File: config.mk
export PLATFORM = ihp-sg13g2
export DESIGN_NAME = nes_pad_reader
export DESIGN_NICKNAME = d
export VERILOG_FILES = /design/src/rtl/nes_pad_reader.sv
export SDC_FILE = /design/constraint.sdc
export NUM_CORES = 1
export LEC_CHECK = 0
export ABC_AREA = 1
export BUFFER_PORTS_ARGS = -buffer_cell sg13g2_buf_1
export CAP_MARGIN = 10
export CORE_MARGIN = 20
export CORE_UTILIZATION = 57
export DETAILED_ROUTE_END_ITERATION = 8
export PLACE_DENSITY = 0.88
export SLEW_MARGIN = 30
export SYNTH_ARGS = -nofsm -noshare
export SYNTH_HDL_FRONTEND = slang
export SYNTH_SLANG_ARGS = --single-unit
File: constraint.sdc
create_clock -name clk -period 1.6 [get_ports clk]
set_clock_uncertainty 0.2 [all_clocks]
set_input_delay 0.32 -clock clk [delete_from_list [all_inputs] [get_ports clk]]
set_output_delay 0.32 -clock clk [all_outputs]
set_load 0.01 [all_outputs]
File: src/rtl/nes_pad_reader.sv
// Multi-pad NES/SNES serial game-pad reader: one shared latch/clock pair, up to four pads in parallel.
// Optional newly-pressed edge detection on o_pressed is built when NES_PAD_EDGE_EN is defined.
module nes_pad_reader #(
  parameter int CYCLES_PER_PULSE = 150,
  parameter int NUM_BITS         = 8,
  parameter int NUM_PADS         = 1
) (
  input  logic                         clk,
  input  logic                         i_rst_n,
  input  logic                         i_read_buttons,
  output logic                         o_busy,
  output logic                         o_valid,
  output logic [NUM_PADS*NUM_BITS-1:0] o_buttons,
  output logic [NUM_PADS*NUM_BITS-1:0] o_pressed,
  input  logic [NUM_PADS-1:0]          i_controller_data,
  output logic                         o_controller_latch,
  output logic                         o_controller_clock
);

  localparam int W     = NUM_PADS * NUM_BITS;
  localparam int CNT_W = $clog2(2 * CYCLES_PER_PULSE);
  localparam int BIT_W = $clog2(NUM_BITS);

  localparam logic [CNT_W-1:0] CNT_HALF   = CNT_W'(CYCLES_PER_PULSE - 1);
  localparam logic [CNT_W-1:0] CNT_SAMPLE = CNT_W'((3 * CYCLES_PER_PULSE) / 2 - 1);
  localparam logic [CNT_W-1:0] CNT_END    = CNT_W'(2 * CYCLES_PER_PULSE - 1);
  localparam logic [BIT_W-1:0] BIT_LAST   = BIT_W'(NUM_BITS - 1);

  typedef enum logic [1:0] {
    IDLE,
    LATCH,
    SHIFT,
    DONE
  } state_t;

  state_t           state;
  logic [CNT_W-1:0] cnt;
  logic [BIT_W-1:0] bit_cnt;
  logic [W-1:0]     sr;

  // Every pad shifts its inverted serial bit in at the LSB; the first bit ends at the MSB.
  function automatic logic [W-1:0] shift_in(input logic [W-1:0] cur,
                                            input logic [NUM_PADS-1:0] din);
    logic [W-1:0] nxt;
    nxt = cur;
    for (int p = 0; p < NUM_PADS; p++) begin
      nxt[p*NUM_BITS +: NUM_BITS] = {cur[p*NUM_BITS +: NUM_BITS-1], ~din[p]};
    end
    return nxt;
  endfunction

  always_ff @(posedge clk) begin
    if (!i_rst_n) begin
      state              <= IDLE;
      cnt                <= '0;
      bit_cnt            <= '0;
      sr                 <= '0;
      o_buttons          <= '0;
      o_valid            <= 1'b0;
      o_busy             <= 1'b0;
      o_controller_latch <= 1'b0;
      o_controller_clock <= 1'b1;
`ifdef NES_PAD_EDGE_EN
      o_pressed          <= '0;
`endif
    end else begin
      o_valid <= 1'b0;
      case (state)
        IDLE: begin
          if (i_read_buttons) begin
            state              <= LATCH;
            cnt                <= '0;
            o_controller_latch <= 1'b1;
            o_busy             <= 1'b1;
          end
        end
        LATCH: begin
          cnt <= cnt + 1'b1;
          if (cnt == CNT_HALF) o_controller_latch <= 1'b0;
          if (cnt == CNT_SAMPLE) sr <= shift_in(sr, i_controller_data);
          if (cnt == CNT_END) begin
            state              <= SHIFT;
            bit_cnt            <= BIT_W'(1);
            cnt                <= '0;
            o_controller_clock <= 1'b0;
          end
        end
        SHIFT: begin
          cnt <= cnt + 1'b1;
          if (cnt == CNT_HALF) o_controller_clock <= 1'b1;
          if (cnt == CNT_SAMPLE) sr <= shift_in(sr, i_controller_data);
          if (cnt == CNT_END) begin
            if (bit_cnt == BIT_LAST) begin
              // Results are registered on entry so they are visible during the DONE cycle.
              state     <= DONE;
              o_buttons <= sr;
              o_valid   <= 1'b1;
`ifdef NES_PAD_EDGE_EN
              o_pressed <= sr & ~o_buttons;
`endif
            end else begin
              bit_cnt            <= bit_cnt + 1'b1;
              cnt                <= '0;
              o_controller_clock <= 1'b0;
            end
          end
        end
        DONE: begin
          o_busy <= 1'b0;
          state  <= IDLE;
        end
        default: state <= IDLE;
      endcase
    end
  end

`ifndef NES_PAD_EDGE_EN
  assign o_pressed = '0;
`endif

endmodule

==> flow_metrics.tcl, run 1 <==
set metrics [dict create \
    status "finished clean" \
    num-fill-cells 279 \
    power_density_mw_per_mm2 453 \
    num_rows 19 \
    maxSlewHeadroom_pct 91.2 \
    setup_viol 0 \
    first_global_vias 1596 \
    cp_top_family "simple AND/OR/NAND/NOR gates" \
    slew_violations 0 \
    gr-total-overflow 0 \
    path_clk_slew_ns 0.04 \
    finalHoldViolCount 0 \
    syn_avg_cell_area_um2 14.8 \
    crit_chain "inv_2, nor2_1, inv_1, nor3_1, nand2_2, buf_1, o21ai_1, a21oi_1" \
    grt_pass1_wl_um 8950 \
    p_leak_nw 112 \
    antenna_found_initial 0 \
    place_congestion 0.492 \
    worst-path-buf-inv 3 \
    diodes 0 \
    fmax_ghz 0.676 \
    num_io_pins 24 \
    dr_wl_metal4_um 186 \
    layout_common_cells "inv_1 (34), dfrbpq_1 (34), tiehi (34)" \
    dr.pass1.iters 4 \
    min_to "sr[7]$_SDFFE_PN0P_" \
    wl_metal2_um 2840 \
    cp-start-kind "flop" \
    final_cells 287 \
    wire_per_inst_um 18.9 \
    syn_inst 219 \
    ir_drop_v 0.00317 \
    worst_pin_slew_ns 0.219 \
    rsz0062_at_grt "no" \
    r2r_start "cnt[5]$_SDFFE_PN0P_" \
    cts_resized 0 \
    postCtsHoldBufs 0 \
    cts_tree "built" \
    taps 0 \
    initial_core_util_pct 60.4 \
    holdWs_ns 0.101 \
    worstHoldPathCells 2 \
    final_area_mm2 0.00377 \
    ys_seq_area_share_pct 51.3 \
    cts_setup_buffers 0 \
    arrival_ns 1.38 \
    h-tree-depth 3 \
    drv_fanout 0 \
    tns_ns 0 \
    holdCritStartpoint "sr[7]$_SDFFE_PN0P_" \
    grtUsageTotal_pct 6.01 \
    syn_area_mm2 0.00325 \
    core_mm2 0.00538 \
    dp_hpwl_um 4300 \
    crit_path_max_incr_delay_ns 0.26 \
    cp_slowest_cell "dfrbpq_1" \
    cap_violations 0 \
    fin_crit_sh_pct 92.4 \
    cts.path.max_buffers 2 \
    r2r-end "sr[5]$_SDFFE_PN0P_" \
    wl_metal3_um 2400 \
    io_buffers 15 \
    wl_um 5430 \
    r2r_cells 8 \
    syn_to_final_growth_pct 16.0 \
    fp.dieH_um 115 \
    r2r_slack_ns 0.12 \
    grt_max_degree 9 \
    cts_sinks 34 \
    min_period_ns 1.48 \
    yosys_warnings 1 \
    via_per_inst 5.28 \
    hold_path_class "flop to flop" \
    ys_ff_latch 34 \
    fp.dieW_um 115 \
    drtIter0Drc 100 \
    die_area_mm2 0.0133 \
    num_vias 1516 \
    cts_made_buffers 9 \
    remaining_drc_errors 0 \
    final_nets 287 \
    end_kind "flop" \
    synthFlopType "dfrbpq_1" \
    worstSetupPathType "flop to flop" \
    cp.required_ns 1.50 \
    dp_cells 272 \
    worst-path-max-fanout 8 \
    insertion_delay_ns 0.23 \
    final_layout_size_suffix_gt1_share_pct 9.41 \
    final_antenna_net_count 0 \
    place_area_mm2 0.00360 \
    root_buffer "buf_4" \
    synth.distinct_cells 27 \
]
-- per-stage QoR --
stage / setup WS, ns / power [W] / utilization (%)
after CTS: 0.145 / 0.00171 / 70.0
after detailed placement: 0.160 / 0.00129 / 67.0
after global placement: 0.219 / 0.00129 / 67.0
final: 0.122 / 0.00171 / 70.0
after global routing: 0.0219 / 0.00177 / 70.0
after floorplan: 0.353 / 0.00127 / -
-- sequential cells by signal, indices dropped and copies added, names as in the netlist --
register	flops
bit_cnt	3
cnt	9
o_busy	1
o_buttons	8
o_controller_clock	1
o_controller_latch	1
o_valid	1
sr	8
state	2
-- area by class of cell --
class                      instances  area (um2)  area share, %
sequential                        34        1670           44.2
timing repair buffer              26         191           5.06
clock inverter                     6        32.7          0.867
multi-input combinational        138        1260           33.5
tie                               42         305           8.09
inverter                          32         181           4.82
clock buffer                       9         131           3.47
-- kinds of logic after synthesis --
kind of cell / count (synthesis) / synth area share [%]
DFF: 34 / 51.3
buffers and inverters: 45 / 9.44
and+or+nand+nor: 82 / 22.5
AOI/OAI and AO/OA: 55 / 15.9
xor gates and xnor gates: 1 / 0.447
other: 2 / 0.447
-- power breakdown --
part | switching, W | internal, W
combinational | 0.0000739 | 0.0000266
clock | 0.000207 | 0.000217
sequential | 0.0000157 | 0.00117
-- Yosys cell counts (all sizes together), types with 2 or more instances --
cell type / instances / area (um2)
a21oi: 31 / 292
buf: 13 / 125
dfrbpq: 34 / 1670
inv: 32 / 181
nand2: 25 / 192
nand2b: 4 / 36.3
nand3: 13 / 118
nand4: 3 / 32.7
nor2: 17 / 138
nor2b: 4 / 39.9
nor3: 13 / 140
nor4: 2 / 21.8
o21ai: 22 / 200
-- worst reg2reg max path, stage by stage, from the launching register on --
cell and delay (ns):
dfrbpq_1 0.26, inv_2 0.05, nor2_1 0.12, inv_1 0.07
nor3_1 0.17, nand2_2 0.15, buf_1 0.17, o21ai_1 0.12
a21oi_1 0.05
-- layer usage --
layer | vias up | track usage (%) | part of all wire, %
Metal5 | - | 0 | 0
Metal3 | 28 | 9.40 | 44
Metal1 | 840 | - | -
Metal4 | 0 | 0 | 3.4
Metal2 | 648 | 15.4 | 52
-- how the worst max path moves through the flow --
stage                                   start  cells after the start                         to  slack (ns)
after floorplan           cnt[1]$_SDFFE_PN0P_                      7  o_buttons[0]$_SDFFE_PN0P_        0.35
after global placement    cnt[5]$_SDFFE_PN0P_                      8         sr[7]$_SDFFE_PN0P_        0.22
after detailed placement  cnt[5]$_SDFFE_PN0P_                      8         sr[5]$_SDFFE_PN0P_        0.16
after CTS                 cnt[5]$_SDFFE_PN0P_                      8         sr[5]$_SDFFE_PN0P_        0.14
after global routing      cnt[5]$_SDFFE_PN0P_                      8         sr[5]$_SDFFE_PN0P_        0.02
final                     cnt[5]$_SDFFE_PN0P_                      8         sr[5]$_SDFFE_PN0P_        0.12
No activity file was read; power rests on OpenSTA's default activity.
==> run 2, diff against run 1 <==
--- a/config.mk
+++ b/config.mk
@@ -8,9 +8,12 @@
 export ABC_AREA = 1
 export BUFFER_PORTS_ARGS = -buffer_cell sg13g2_buf_1
 export CAP_MARGIN = 10
+export CELL_PAD_IN_SITES_DETAIL_PLACEMENT = 2
+export CELL_PAD_IN_SITES_GLOBAL_PLACEMENT = 2
 export CORE_MARGIN = 20
-export CORE_UTILIZATION = 57
+export CORE_UTILIZATION = 37
 export DETAILED_ROUTE_END_ITERATION = 8
+export MAX_ROUTING_LAYER = Metal4
 export PLACE_DENSITY = 0.88
 export SLEW_MARGIN = 30
 export SYNTH_ARGS = -nofsm -noshare
==> flow_metrics.tcl, run 2 (synthesis gave the netlist of run 1 again) <==
set metrics [dict create \
    status "finished clean" \
    layout_common_cells "inv_1 (34), dfrbpq_1 (34), tiehi (34)" \
    num_rows 24 \
    path_clk_slew_ns 0.04 \
    r2r-end "o_buttons[3]$_SDFFE_PN0P_" \
    grt_pass1_wl_um 10400 \
    startpoint "cnt[1]$_SDFFE_PN0P_" \
    r2r_start "cnt[1]$_SDFFE_PN0P_" \
    holdWs_ns 0.0901 \
    fp.dieH_um 134 \
    place_congestion 0.601 \
    largest_register_ffs 9 \
    core_mm2 0.00845 \
    maxSlewHeadroom_pct 90.8 \
    holdCritStartpoint "sr[7]$_SDFFE_PN0P_" \
    arrival_ns 1.34 \
    r2r_cells 7 \
    io_buffers 15 \
    rsz0062_at_grt "no" \
    root_buffer "buf_4" \
    grtUsageTotal_pct 7.44 \
    worstSetupPathType "flop to flop" \
    r2r_slack_ns 0.16 \
    ir_drop_v 0.00249 \
    p_leak_nw 292 \
    worst-path-max-fanout 8 \
    dr.pass1.iters 4 \
    final_cells 291 \
    cts_sinks 34 \
    end_kind "flop" \
    fin_crit_sh_pct 89.9 \
    taps 0 \
    min_period_ns 1.44 \
    postCtsHoldBufs 0 \
    num_vias 1550 \
    tns_ns 0 \
    grt_max_degree 9 \
    cts.path.max_buffers 2 \
    initial_core_util_pct 38.4 \
    cp.required_ns 1.50 \
    hold_path_class "flop to flop" \
    final_antenna_net_count 0 \
    final_nets 291 \
    cts_resized 0 \
    power_density_mw_per_mm2 453 \
    fmax_ghz 0.695 \
    num_io_pins 24 \
    gr-total-overflow 0 \
    antenna_found_initial 0 \
    drv_fanout 0 \
    regMostFlops "cnt" \
    drtIter0Drc 69 \
    worst_pin_slew_ns 0.230 \
    cap_violations 0 \
    final_layout_size_suffix_gt1_share_pct 9.97 \
    finish.utilization_pct 45.0 \
    largestRegisters "cnt (9), o_buttons (8), sr (8)" \
    first_global_vias 1705 \
    setup_viol 0 \
    multi_input_area_mm2 0.00126 \
    wl_um 6400 \
    setup.worst_path.end "o_buttons[3]$_SDFFE_PN0P_" \
    h-tree-depth 3 \
    via_per_inst 5.33 \
    power_w 0.00172 \
    slew_violations 0 \
    dp_cells 272 \
    die_area_mm2 0.0179 \
    cts_tree "built" \
    syn_to_final_growth_pct 17.2 \
    finalHoldViolCount 0 \
    cp-start-kind "flop" \
    remaining_drc_errors 0 \
    seq_area_mm2 0.00167 \
    cts_made_buffers 9 \
    cts_setup_buffers 0 \
    dp_hpwl_um 5130 \
    diodes 0 \
    insertion_delay_ns 0.23 \
    wire_per_inst_um 22.0 \
    fp.dieW_um 134 \
    num-fill-cells 583 \
]
-- run 2: changes by cell type in the layout (fill, tap and decap cells not counted) --
| cell | change |
|---|---|
| buf_1 | +2 |
| buf_2 | +1 |
| buf_4 | +1 |
-- run 2: per-stage QoR --
step                setup slack, ns  instance area, um2
finish                        0.161                3800
global route                 0.0510                3800
CTS                          0.0614                3780
detailed placement            0.118                3610
global placement              0.202                3610
floorplan                     0.353                3540
-- run 2: worst min path at each step --
stage / endpoint / cells past startpoint
floorplan: bit_cnt[1]$_SDFFE_PN0P_ / 2
global placement: bit_cnt[1]$_SDFFE_PN0P_ / 2
detailed placement: sr[7]$_SDFFE_PN0P_ / 2
CTS: o_buttons[7]$_SDFFE_PN0P_ / 2
global route: sr[0]$_SDFFE_PN0P_ / 3
finish: o_buttons[7]$_SDFFE_PN0P_ / 2
-- run 2: layer usage --
metal   wire length [um]  up-vias  GRT usage, %
Metal1                 -      842             -
Metal2              3530      694          14.2
Metal3              2770       14          7.95
Metal4                99        0             0
Metal5                 0        -             -
-- run 2: layout make-up --
type	instances	share of cell area, %
Timing Repair Buffer	30	6.01
Sequential cell	34	43.8
Clock inverter	6	0.858
Clock buffer	9	3.43
Multi-Input combinational cell	138	33.1
Tie cell	42	8.01
Inverter	32	4.77
-- run 2: power breakdown --
part / switching (W) / internal, W
combinational: 0.0000786 / 0.0000264
clock: 0.000218 / 0.000217
sequential: 0.0000151 / 0.00117
-- run 2: worst max-delay path: stages (launching register included) --
cell	delay [ns]
dfrbpq_1	0.25
nand2_2	0.13
nor3_2	0.10
nand3_1	0.17
nor2_2	0.14
buf_4	0.15
o21ai_1	0.07
a21oi_1	0.09
==> run 3, diff against run 2 <==
--- a/config.mk
+++ b/config.mk
@@ -14,7 +14,7 @@
 export CORE_UTILIZATION = 37
 export DETAILED_ROUTE_END_ITERATION = 8
 export MAX_ROUTING_LAYER = Metal4
-export PLACE_DENSITY = 0.88
+export PLACE_DENSITY_LB_ADDON = 0.25
 export SLEW_MARGIN = 30
 export SYNTH_ARGS = -nofsm -noshare
 export SYNTH_HDL_FRONTEND = slang
==> flow_metrics.tcl, run 3 (synthesis gave the netlist of run 1 again) <==
set metrics [dict create \
    status "finished clean" \
    grt_max_degree 9 \
    final_layout_size_suffix_gt1_share_pct 10.7 \
    power_density_mw_per_mm2 455 \
    fmax_ghz 0.705 \
    taps 0 \
    diodes 0 \
    p_seq_share_pct 68.1 \
    largest_register_ffs 9 \
    p_int_w 0.00141 \
    root_buffer "buf_4" \
    multi_input_area_mm2 0.00126 \
    worst-path-max-fanout 8 \
    layout_common_cells "inv_1 (34), dfrbpq_1 (34), tiehi (34)" \
    arrival_ns 1.31 \
    num_vias 1508 \
    insertion_delay_ns 0.23 \
    antenna_found_initial 0 \
    wire_per_inst_um 23.5 \
    syn_to_final_growth_pct 17.2 \
    wl_um 6840 \
    cp-start-kind "flop" \
    drtIter0Drc 69 \
    crit_path_max_incr_delay_ns 0.23 \
    final_nets 291 \
    cts.path.max_buffers 2 \
    end_kind "flop" \
    regMostFlops "cnt" \
    p_leak_nw 291 \
    core_mm2 0.00845 \
    cp.required_ns 1.50 \
    final_cells 291 \
    hold_path_class "flop to flop" \
    remaining_drc_errors 0 \
    h-tree-depth 3 \
    postCtsHoldBufs 0 \
    ir_drop_v 0.00476 \
    cts_made_buffers 9 \
    via_per_inst 5.18 \
    dp_cells 273 \
    p_switching_w 0.000321 \
    power.share.switching_pct 18.5 \
    maxSlewHeadroom_pct 91.0 \
    final_antenna_net_count 0 \
    crit_chain "inv_1, nor2_2, inv_1, nor2_2, inv_1, nor2_2, buf_2, o21ai_1, a21oi_1" \
    cp_slowest_cell "dfrbpq_1" \
    num_io_pins 24 \
    rsz0062_at_grt "no" \
    seq_area_mm2 0.00167 \
    setup_viol 0 \
    cts_tree "built" \
    cts_sinks 34 \
    worst-path-buf-inv 4 \
    drv_fanout 0 \
    holdWs_ns 0.0992 \
    cp_top_family "buffers and inverters" \
    worstSetupPathType "flop to flop" \
    first_global_vias 1664 \
    finalHoldViolCount 0 \
    combPwrFrac_pct 6.3 \
    die_area_mm2 0.0179 \
    fp.dieH_um 134 \
    io_buffers 15 \
    min_period_ns 1.42 \
    dp_hpwl_um 5300 \
    dr.pass1.iters 4 \
    initial_core_util_pct 38.4 \
    num-fill-cells 596 \
    worst_pin_slew_ns 0.226 \
    gr-total-overflow 0 \
    fp.dieW_um 134 \
    grtUsageTotal_pct 7.75 \
    tns_ns 0 \
    grt_pass1_wl_um 10800 \
    place_congestion 0.586 \
    clockPowerShare_pct 25.6 \
    cap_violations 0 \
    slew_violations 0 \
    largestRegisters "cnt (9), o_buttons (8), sr (8)" \
    fin_crit_sh_pct 88.6 \
    path_clk_slew_ns 0.04 \
    num_rows 24 \
]
run 3: cell count changes in the layout (fill, tap and decap cells not counted):
cell    change
buf_2       +2
buf_1       -1
buf_4       -1
nor2_1      -1
nor2_2      +1
run 3: cell type report:
cell class / instances / share of cell area, %
clock buffer: 9 / 3.43
clock inverter: 6 / 0.858
inverter: 32 / 4.77
multi-input combinational: 138 / 33.2
sequential: 34 / 43.8
tie: 42 / 8.01
timing repair buffer: 30 / 5.91
run 3: final timing paths:
check	slack, ns	to	cells past startpoint	start
worst max-delay path	0.18	o_buttons[3]$_SDFFE_PN0P_	9	state[1]$_SDFFE_PN0P_
worst min-delay path	0.1	o_controller_latch$_SDFFE_PN0P_	2	o_controller_latch$_SDFFE_PN0P_
worst max register to register	0.18	o_buttons[3]$_SDFFE_PN0P_	9	state[1]$_SDFFE_PN0P_
worst min register to register	0.1	o_controller_latch$_SDFFE_PN0P_	2	o_controller_latch$_SDFFE_PN0P_
run 3: layer usage:
metal / vias up / track usage, % / wire [um]
Metal1: 837 / - / -
Metal3: 18 / 8.49 / 2820
Metal5: - / - / 0
Metal4: 0 / 0 / 58
Metal2: 653 / 14.5 / 3950
run 3: through the flow:
stage / setup WS, ns / cell area [um2] / total power [W] / utilization, %
6_report: 0.182 / 3800 / 0.00173 / 45.0
2_1_floorplan: 0.353 / 3540 / 0.00127 / -
5_1_grt: 0.0481 / 3800 / 0.00180 / 45.0
3_3_place_gp: 0.0718 / 3610 / 0.00130 / 42.8
3_5_place_dp: 0.0406 / 3610 / 0.00130 / 42.8
4_1_cts: 0.0158 / 3780 / 0.00175 / 44.7
run 3: tightest hold or removal path: stages (launching register included):
cell and delay (ns):
dfrbpq_1 0.18, nand2_1 0.04, a21oi_1 0.05
run 3: power by group through the flow:
| stage | Sequential [W] | Clock [W] | Combinational [W] |
|---|---|---|---|
| global placement | 0.00119 | 0 | 0.000105 |
| finish | 0.00118 | 0.000443 | 0.000109 |
| global route | 0.00118 | 0.000489 | 0.000127 |
| detailed placement | 0.00119 | 0 | 0.000108 |
| CTS | 0.00118 | 0.000460 | 0.000109 |
| floorplan | 0.00119 | 0 | 0.0000763 |
run 3: timing repair:
item,CTS,global route
endpoints found under the setup margin,0,15
gates resized for setup,0,1
setup buffers,0,3
